File: src/rtl/gate_sweep_ctrl.sv
// gate_sweep_ctrl
//
// Stimulus sequencer and checker for a 2-input combinational gate.
// A start request walks the gate inputs through 00, 01, 10, 11, holding
// each vector for HOLD_CYCLES cycles. At the end of each hold the gate
// output is compared against TRUTH. The result is reported through a
// start/busy/done handshake.
//
// Parameters
//   HOLD_CYCLES  cycles each vector is held before sampling (1..255)
//   TRUTH        expected gate output indexed by {gate_a, gate_b}
//
// Ports
//   clk        system clock, rising edge
//   rst        synchronous active-high reset
//   start      sweep request, ignored while busy
//   gate_a/b   gate-under-test inputs
//   gate_c     gate-under-test output, sampled raw (synchronize externally)
//   busy       sweep in progress
//   done       one-cycle pulse at end of sweep
//   pass       last completed sweep had no mismatches
//   err_cnt    mismatch count of current/last sweep (0..4)
//   fail_vec   {a,b} of first mismatching vector
//
// Build option
//   GATE_SWEEP_CAPTURE_EN  when defined, fail_vec captures the first
//                          mismatching vector; otherwise it is tied to 0.
//
// state    | meaning
// ---------+------------------------------------------------------------
// ST_IDLE  | gate inputs parked at 00, waiting for start
// ST_DRIVE | driving vector vec_q, hold timer running down to sample

module gate_sweep_ctrl #(
   parameter int         HOLD_CYCLES = 5,
   parameter logic [3:0] TRUTH       = 4'b1000
) (
   input  logic       clk,
   input  logic       rst,
   input  logic       start,
   output logic       gate_a,
   output logic       gate_b,
   input  logic       gate_c,
   output logic       busy,
   output logic       done,
   output logic       pass,
   output logic [2:0] err_cnt,
   output logic [1:0] fail_vec
);

   typedef enum logic {
      ST_IDLE  = 1'b0,
      ST_DRIVE = 1'b1
   } state_t;

   // Hold timer runs down from HOLD_CYCLES-1; zero marks the sample edge.
   localparam logic [7:0] HOLD_LAST = 8'(HOLD_CYCLES - 1);

   state_t     state_q, state_d;
   logic [1:0] vec_q,   vec_d;
   logic [7:0] cnt_q,   cnt_d;
   logic [2:0] err_q,   err_d;
   logic       pass_q,  pass_d;
   logic       done_q,  done_d;

   logic accept;
   logic sample_edge;
   logic miss;

   assign accept      = (state_q == ST_IDLE) && start;
   assign sample_edge = (state_q == ST_DRIVE) && (cnt_q == 8'd0);
   assign miss        = sample_edge && (gate_c != TRUTH[vec_q]);

   always_comb begin
      state_d = state_q;
      vec_d   = vec_q;
      cnt_d   = cnt_q;
      err_d   = err_q;
      pass_d  = pass_q;
      done_d  = 1'b0;
      case (state_q)
         ST_IDLE: begin
            if (accept) begin
               state_d = ST_DRIVE;
               vec_d   = 2'd0;
               cnt_d   = HOLD_LAST;
               err_d   = 3'd0;
               pass_d  = 1'b0;
            end
         end
         ST_DRIVE: begin
            if (sample_edge) begin
               cnt_d = HOLD_LAST;
               if (miss && (err_q != 3'd4)) begin
                  err_d = err_q + 3'd1;
               end
               if (vec_q == 2'd3) begin
                  state_d = ST_IDLE;
                  vec_d   = 2'd0;
                  done_d  = 1'b1;
                  // err_q does not yet include the final sample.
                  pass_d  = (err_q == 3'd0) && !miss;
               end else begin
                  vec_d = vec_q + 2'd1;
               end
            end else begin
               cnt_d = cnt_q - 8'd1;
            end
         end
         default: begin
            state_d = ST_IDLE;
         end
      endcase
   end

   always_ff @(posedge clk) begin
      if (rst) begin
         state_q <= ST_IDLE;
         vec_q   <= 2'd0;
         cnt_q   <= 8'd0;
         err_q   <= 3'd0;
         pass_q  <= 1'b0;
         done_q  <= 1'b0;
      end else begin
         state_q <= state_d;
         vec_q   <= vec_d;
         cnt_q   <= cnt_d;
         err_q   <= err_d;
         pass_q  <= pass_d;
         done_q  <= done_d;
      end
   end

   assign busy    = (state_q == ST_DRIVE);
   assign gate_a  = busy & vec_q[1];
   assign gate_b  = busy & vec_q[0];
   assign done    = done_q;
   assign pass    = pass_q;
   assign err_cnt = err_q;

`ifdef GATE_SWEEP_CAPTURE_EN
   logic [1:0] fail_q, fail_d;

   // First mismatch of a sweep is the one seen while err_q is still zero.
   always_comb begin
      fail_d = fail_q;
      if (accept) begin
         fail_d = 2'b00;
      end else if (miss && (err_q == 3'd0)) begin
         fail_d = vec_q;
      end
   end

   always_ff @(posedge clk) begin
      if (rst) begin
         fail_q <= 2'b00;
      end else begin
         fail_q <= fail_d;
      end
   end

   assign fail_vec = fail_q;
`else
   assign fail_vec = 2'b00;
`endif

endmodule

File: config.mk
export PLATFORM = ihp-sg13g2
export DESIGN_NAME = gate_sweep_ctrl
export DESIGN_NICKNAME = d
export VERILOG_FILES = /design/src/rtl/gate_sweep_ctrl.sv
export SDC_FILE = /design/constraint.sdc
export NUM_CORES = 1
export LEC_CHECK = 0
export BUFFER_PORTS_ARGS = -buffer_cell sg13g2_buf_2
export CAP_MARGIN = 20
export CORE_AREA = 20 20 83 86
export CTS_CLUSTER_DIAMETER = 120
export CTS_CLUSTER_SIZE = 8
export DETAILED_ROUTE_END_ITERATION = 8
export DIE_AREA = 0 0 103 106
export SLEW_MARGIN = 20
export SYNTH_ARGS = -nofsm -noshare
export SYNTH_HDL_FRONTEND = slang
export SYNTH_SLANG_ARGS = --single-unit
File: constraint.sdc
create_clock -name clk -period 1.5 [get_ports clk]
set_input_delay 0.3 -clock clk [delete_from_list [all_inputs] [get_ports clk]]
set_output_delay 0.3 -clock clk [all_outputs]
set_load 0.01 [all_outputs]
* After elaboration in Yosys (flattened, before gate mapping)
Index checks and enable logic that the tools add are counted.
** Storage, ports and cells
- Flip-flop bits (word level) :: 16
- Output and inout bits :: 10
** Cells by class
- $add $sub $neg :: 3
- Eq/ne operators :: 7
- Bitwise gates (word level) :: 4
- Order comparisons :: 1
- Muxes and demuxes :: 22
- Reductions and logical operators :: 12
** Operator list (number)
- 8-bit 2-to-1 mux :: 2
- 8-bit case mux with 2 select lines :: 1
- 3-bit 2-to-1 mux :: 3
- 8-bit logical NOT :: 1
- 1-bit 2-to-1 mux :: 8
- 8-bit by 1-bit subtractor with 8-bit output, second input constant :: 1
- 2-bit 2-to-1 mux :: 3
- 2-bit by 1-bit != test with 1-bit output, second input constant :: 3
- 3-bit case mux with 2 select lines :: 1
- 3-bit AND reduction :: 2
- 1-bit logical AND :: 5
- 1-bit case mux with 2 select lines :: 2
- 2-bit case mux with 2 select lines :: 1
- 3-bit by 1-bit adder with 3-bit output, second input constant :: 1
- 3-bit logical NOT :: 1
- 2-bit by 3-bit less-than comparator with 1-bit output, second input constant :: 1
- 3-bit != test, second input constant :: 1
- 3-bit OR reduction :: 1
- 2-bit by 1-bit adder with 2-bit output, second input constant :: 1
- 1-bit bitwise AND :: 2
- 1-bit binary-select mux with 2-bit select :: 1
- 2-bit == test, second input constant :: 1
- 2-bit != test, second input constant :: 1
- 1-bit inverter :: 2
- 3 further kinds :: 3

* Depth between registers and ports, before layout
- Depth after elaboration :: 9
- Mapped depth :: 6
- Gate-level depth less buffers :: 5

* Least setup slack after synthesis
No wires, ideal clock.
- Path kind :: register to register
- Start :: register cnt_q[0]
- End :: register err_q[1] (netlist: err_cnt[1])
- Data arrival time :: 1.006 ns
- Cell stages (with the launch flop) :: 7
- Data required time :: 1.372 ns
- Setup time :: 0.128 ns
- Path slack :: 0.366 ns
- Path through :: dfrbpq_1 -> or4_1 -> buf_4 -> nor4_2 -> nand4_1 -> xor2_1 -> o21ai_1
** Between the ends
- Longest elaborated chain between the ends :: 6
** RTL lines
- start, declared :: RTL line 61 : logic [7:0] cnt_q, cnt_d;
- start signal, assigned :: RTL line 127 : cnt_q <= cnt_d;
- 8-bit logical NOT * :: RTL line 71 : assign sample_edge = (state_q == ST_DRIVE) && (cnt_q == 8'd0);
- 1-bit logical AND * :: RTL line 71
- 1-bit logical AND :: RTL line 72 : assign miss = sample_edge && (gate_c != TRUTH[vec_q]);
- 1-bit logical AND :: RTL line 94 : if (miss && (err_q != 3'd4)) begin
- 2-bit by 1-bit != test with 1-bit output (no line)
- 3-bit AND reduction (no line) *
- end signal, assigned :: RTL line 128 : err_q <= err_d;
- end, declared :: RTL line 62 : logic [2:0] err_q, err_d;
Mark *: on every way between the ends. The rest lies on a longest branch, timed or not.
A chain may end at the register's enable or synchronous reset.

* Worst setup path in the final report
- Start :: register cnt_q[0]
- End :: register err_q[2] (netlist: err_cnt[2])
The elaborated chain is that of the path after synthesis.

==> flow_metrics.tcl <==
set metrics [dict create \
    fin_ws_ns 0.264 \
    synthDistinctLibCells 27 \
    ant_nets 0 \
    syn_to_final_growth_pct 15.1 \
    ys_seq_area_share_pct 47.8 \
    wl_per_cell_um 19.0 \
    clk_path_buf_depth 2 \
    max_freq_ghz 0.809 \
    synth_comb_area_leader "simple AND/OR/NAND/NOR gates" \
    crit_buf_inv 0 \
    layout.nets 145 \
    cts-htree-levels 2 \
    grt_pass1_wl_um 4380 \
    synth_simple_gate_area_share_pct 33.2 \
    die-area_sq_mm 0.0109 \
    fin_crit_sh_pct 82.4 \
    min_to "pass$_SDFFE_PP0P_" \
    finalSetupViolations 0 \
    netlist_area_sq_mm 0.00164 \
    cp.required_ns 1.57 \
    cts_resized 0 \
    grt_max_degree 8 \
    ff2ff_path_depth 5 \
    syn_area_per_cell_sq_um 15.3 \
    synth_compound_area_share_pct 12.1 \
    grt_use_total_pct 3.70 \
    busiest_layer "Metal2" \
    cp_max_fo 7 \
    n_antenna_cell 0 \
    ys_top_cells_by_area "dfrbpq_1, nor2_1, a21oi_1" \
    gp_congestion 0.463 \
    core_sq_mm 0.00377 \
    port_buffers 11 \
    well_tap_count 0 \
    dp_slack_ns 0.294 \
    start_util_pct 43.4 \
    fp.dieH_um 106 \
    fin_total_pwr_uw 864 \
    ys_ff_latch 16 \
    cts_setup_buffers 0 \
    drv_fanout 0 \
    multiInputGateArea_sq_um 771 \
    peakVddDrop_mv 2.82 \
    fillers 216 \
    hpwl_um 2120 \
    numCtsBuffers 5 \
    rsz0062_at_grt "no" \
    p_per_area_mw_per_mm2 458 \
    outcome "finished, final reports clean" \
    endpoint_kind "flip-flop" \
    synth_top_area_share_pct 47.8 \
    metal2_usage_pct 10.2 \
    finalCriticalPeriod_ns 1.24 \
    firstDrtPassIters 4 \
    cp.arrival_ns 1.30 \
    grt_pass1_vias 762 \
    drive_above_1_share_pct 12.9 \
    use_metal4_pct 0 \
    cap_violations 0 \
    path_cells "or4_1 > nor4_1 > nand3_1 > o21ai_1 > o21ai_1" \
    finClkSkew_ns 0.00228 \
    worst_pin_slew_ns 0.245 \
    r2r-end "err_cnt[2]$_SDFFE_PP0P_" \
    hold_viol 0 \
    r2r_start "cnt_q[0]$_SDFFE_PP0P_" \
    via_count 811 \
    drt_wl_total_um 2640 \
    hp-start "gate_c" \
    crit_path_frequent_cell "o21ai_1" \
    relSlewSlack_pct 90.2 \
    clockRootBuffer "buf_2" \
    die_w_um 103 \
    p_leak_uw 0.126 \
    yosys_warnings 1 \
    grt_overflow 0 \
    crit_slowest_cell "or4_1" \
    use_metal3_pct 5.33 \
    start_kind "flip-flop" \
    drtIter0Drc 57 \
    ys.flop_type "dfrbpq_1" \
    ctsHoldBuffers 0 \
    vias_per_cell 5.83 \
    synth_top_cells_by_count "dfrbpq_1, nor2_1, a21oi_1, nand2_1" \
    worstHoldPathCells 3 \
    yosys.area_share.xor_xnor_pct 1.77 \
    synthMuxAreaShare_pct 0 \
    clk_latency_ns 0.18 \
    clk_pin_slew_ns 0.05 \
    tns_ns 0 \
    synth_largest_area_cell "dfrbpq_1" \
    hold_class "in -> reg" \
    path_delay_family "simple AND/OR/NAND/NOR gates" \
    grt_antenna_before_repair 0 \
    rrSetupSlack_ns 0.26 \
    cts_tree "done" \
    critPathKind "reg -> reg" \
    slew_violations 0 \
    rows 16 \
    synth_cells 107 \
    pin_count 14 \
    cts.sinks 16 \
    regArea_sq_um 784 \
    drcViolationCount 0 \
    cpPeakStageDelay_ns 0.31 \
]
sequential cells by signal (all words and copies together) (netlist names):
register / cells
cnt_q: 8
err_cnt: 3
vec_q: 2
done: 1
pass: 1
busy: 1
tightest hold or removal path: stages:
cell and delay [ns]:
buf_2 0.07, nand4_1 0.04, o21ai_1 0.05
power breakdown:
group	internal, uW	switching [uW]
combinational	38.8	60.0
clock	65.6	85.5
sequential	599	14.6
placed cells by master, fill, tap and decap left out:
cell	synthesis	final
nor2_1	16	16
o21ai_1	6	6
tiehi	1	16
or4_1	1	1
and2_1	2	2
nand2b_1	6	6
inv_2	1	1
nor4_1	3	3
and3_1	1	1
nor4_2	1	1
dfrbpq_1	16	16
nor3_1	3	3
a21o_1	3	3
a21oi_1	8	8
a22oi_1	3	3
buf_2	0	16
xnor2_1	1	1
nand3b_1	3	3
buf_1	3	5
or2_1	3	3
nand3_1	6	6
inv_1	2	2
tielo	1	2
xor2_1	1	1
nand4_1	5	5
nand2_1	8	8
and4_1	1	1
area by class of cell:
| type | instances | share of cell area (%) |
|---|---|---|
| inverter | 3 | 0.962 |
| timing repair buffer | 16 | 7.22 |
| tie | 18 | 6.93 |
| sequential | 16 | 41.6 |
| clock buffer | 5 | 2.41 |
| multi-input combinational | 81 | 40.9 |
through the flow:
step / hold WS [ns] / util, % / cell area [sq um] / std cells
final: 0.308 / 50.0 / 1890 / 139
after global routing: 0.307 / 50.0 / 1890 / 139
after CTS: 0.307 / 50.0 / 1890 / 139
after detailed placement: 0.304 / 48.8 / 1840 / 134
after global placement: 0.296 / 48.8 / 1840 / 134
after floorplan: 0.280 / - / 1750 / 123
cell families (layout without fill, tap and decap cells):
family                 count (synthesis)  after routing
AND/OR/NAND/NOR                       59             59
AO/OA/AOI/OAI                         20             20
flip-flops                            16             16
buffers and inverters                  8             24
other                                  2             18
XOR/XNOR                               2              2
layer usage:
metal / vias up / wire length (um)
Metal2: 350 / 1430
Metal3: 23 / 1130
Metal1: 435 / -
Metal4: 3 / 80
Metal5: - / 8
how the worst max path moves through the flow:
stage          slack, ns  depth (start not counted)                   from                      end
2_1_floorplan       0.37                          6  cnt_q[0]$_SDFFE_PP0P_  err_cnt[1]$_SDFFE_PP0P_
3_3_place_gp        0.35                          5  cnt_q[0]$_SDFFE_PP0P_  err_cnt[2]$_SDFFE_PP0P_
3_5_place_dp        0.29                          5  cnt_q[0]$_SDFFE_PP0P_  err_cnt[2]$_SDFFE_PP0P_
4_1_cts             0.28                          5  cnt_q[0]$_SDFFE_PP0P_  err_cnt[2]$_SDFFE_PP0P_
5_1_grt             0.17                          5  cnt_q[0]$_SDFFE_PP0P_  err_cnt[2]$_SDFFE_PP0P_
6_report            0.26                          5  cnt_q[0]$_SDFFE_PP0P_  err_cnt[2]$_SDFFE_PP0P_
No activity file was read; power rests on OpenSTA's default activity.
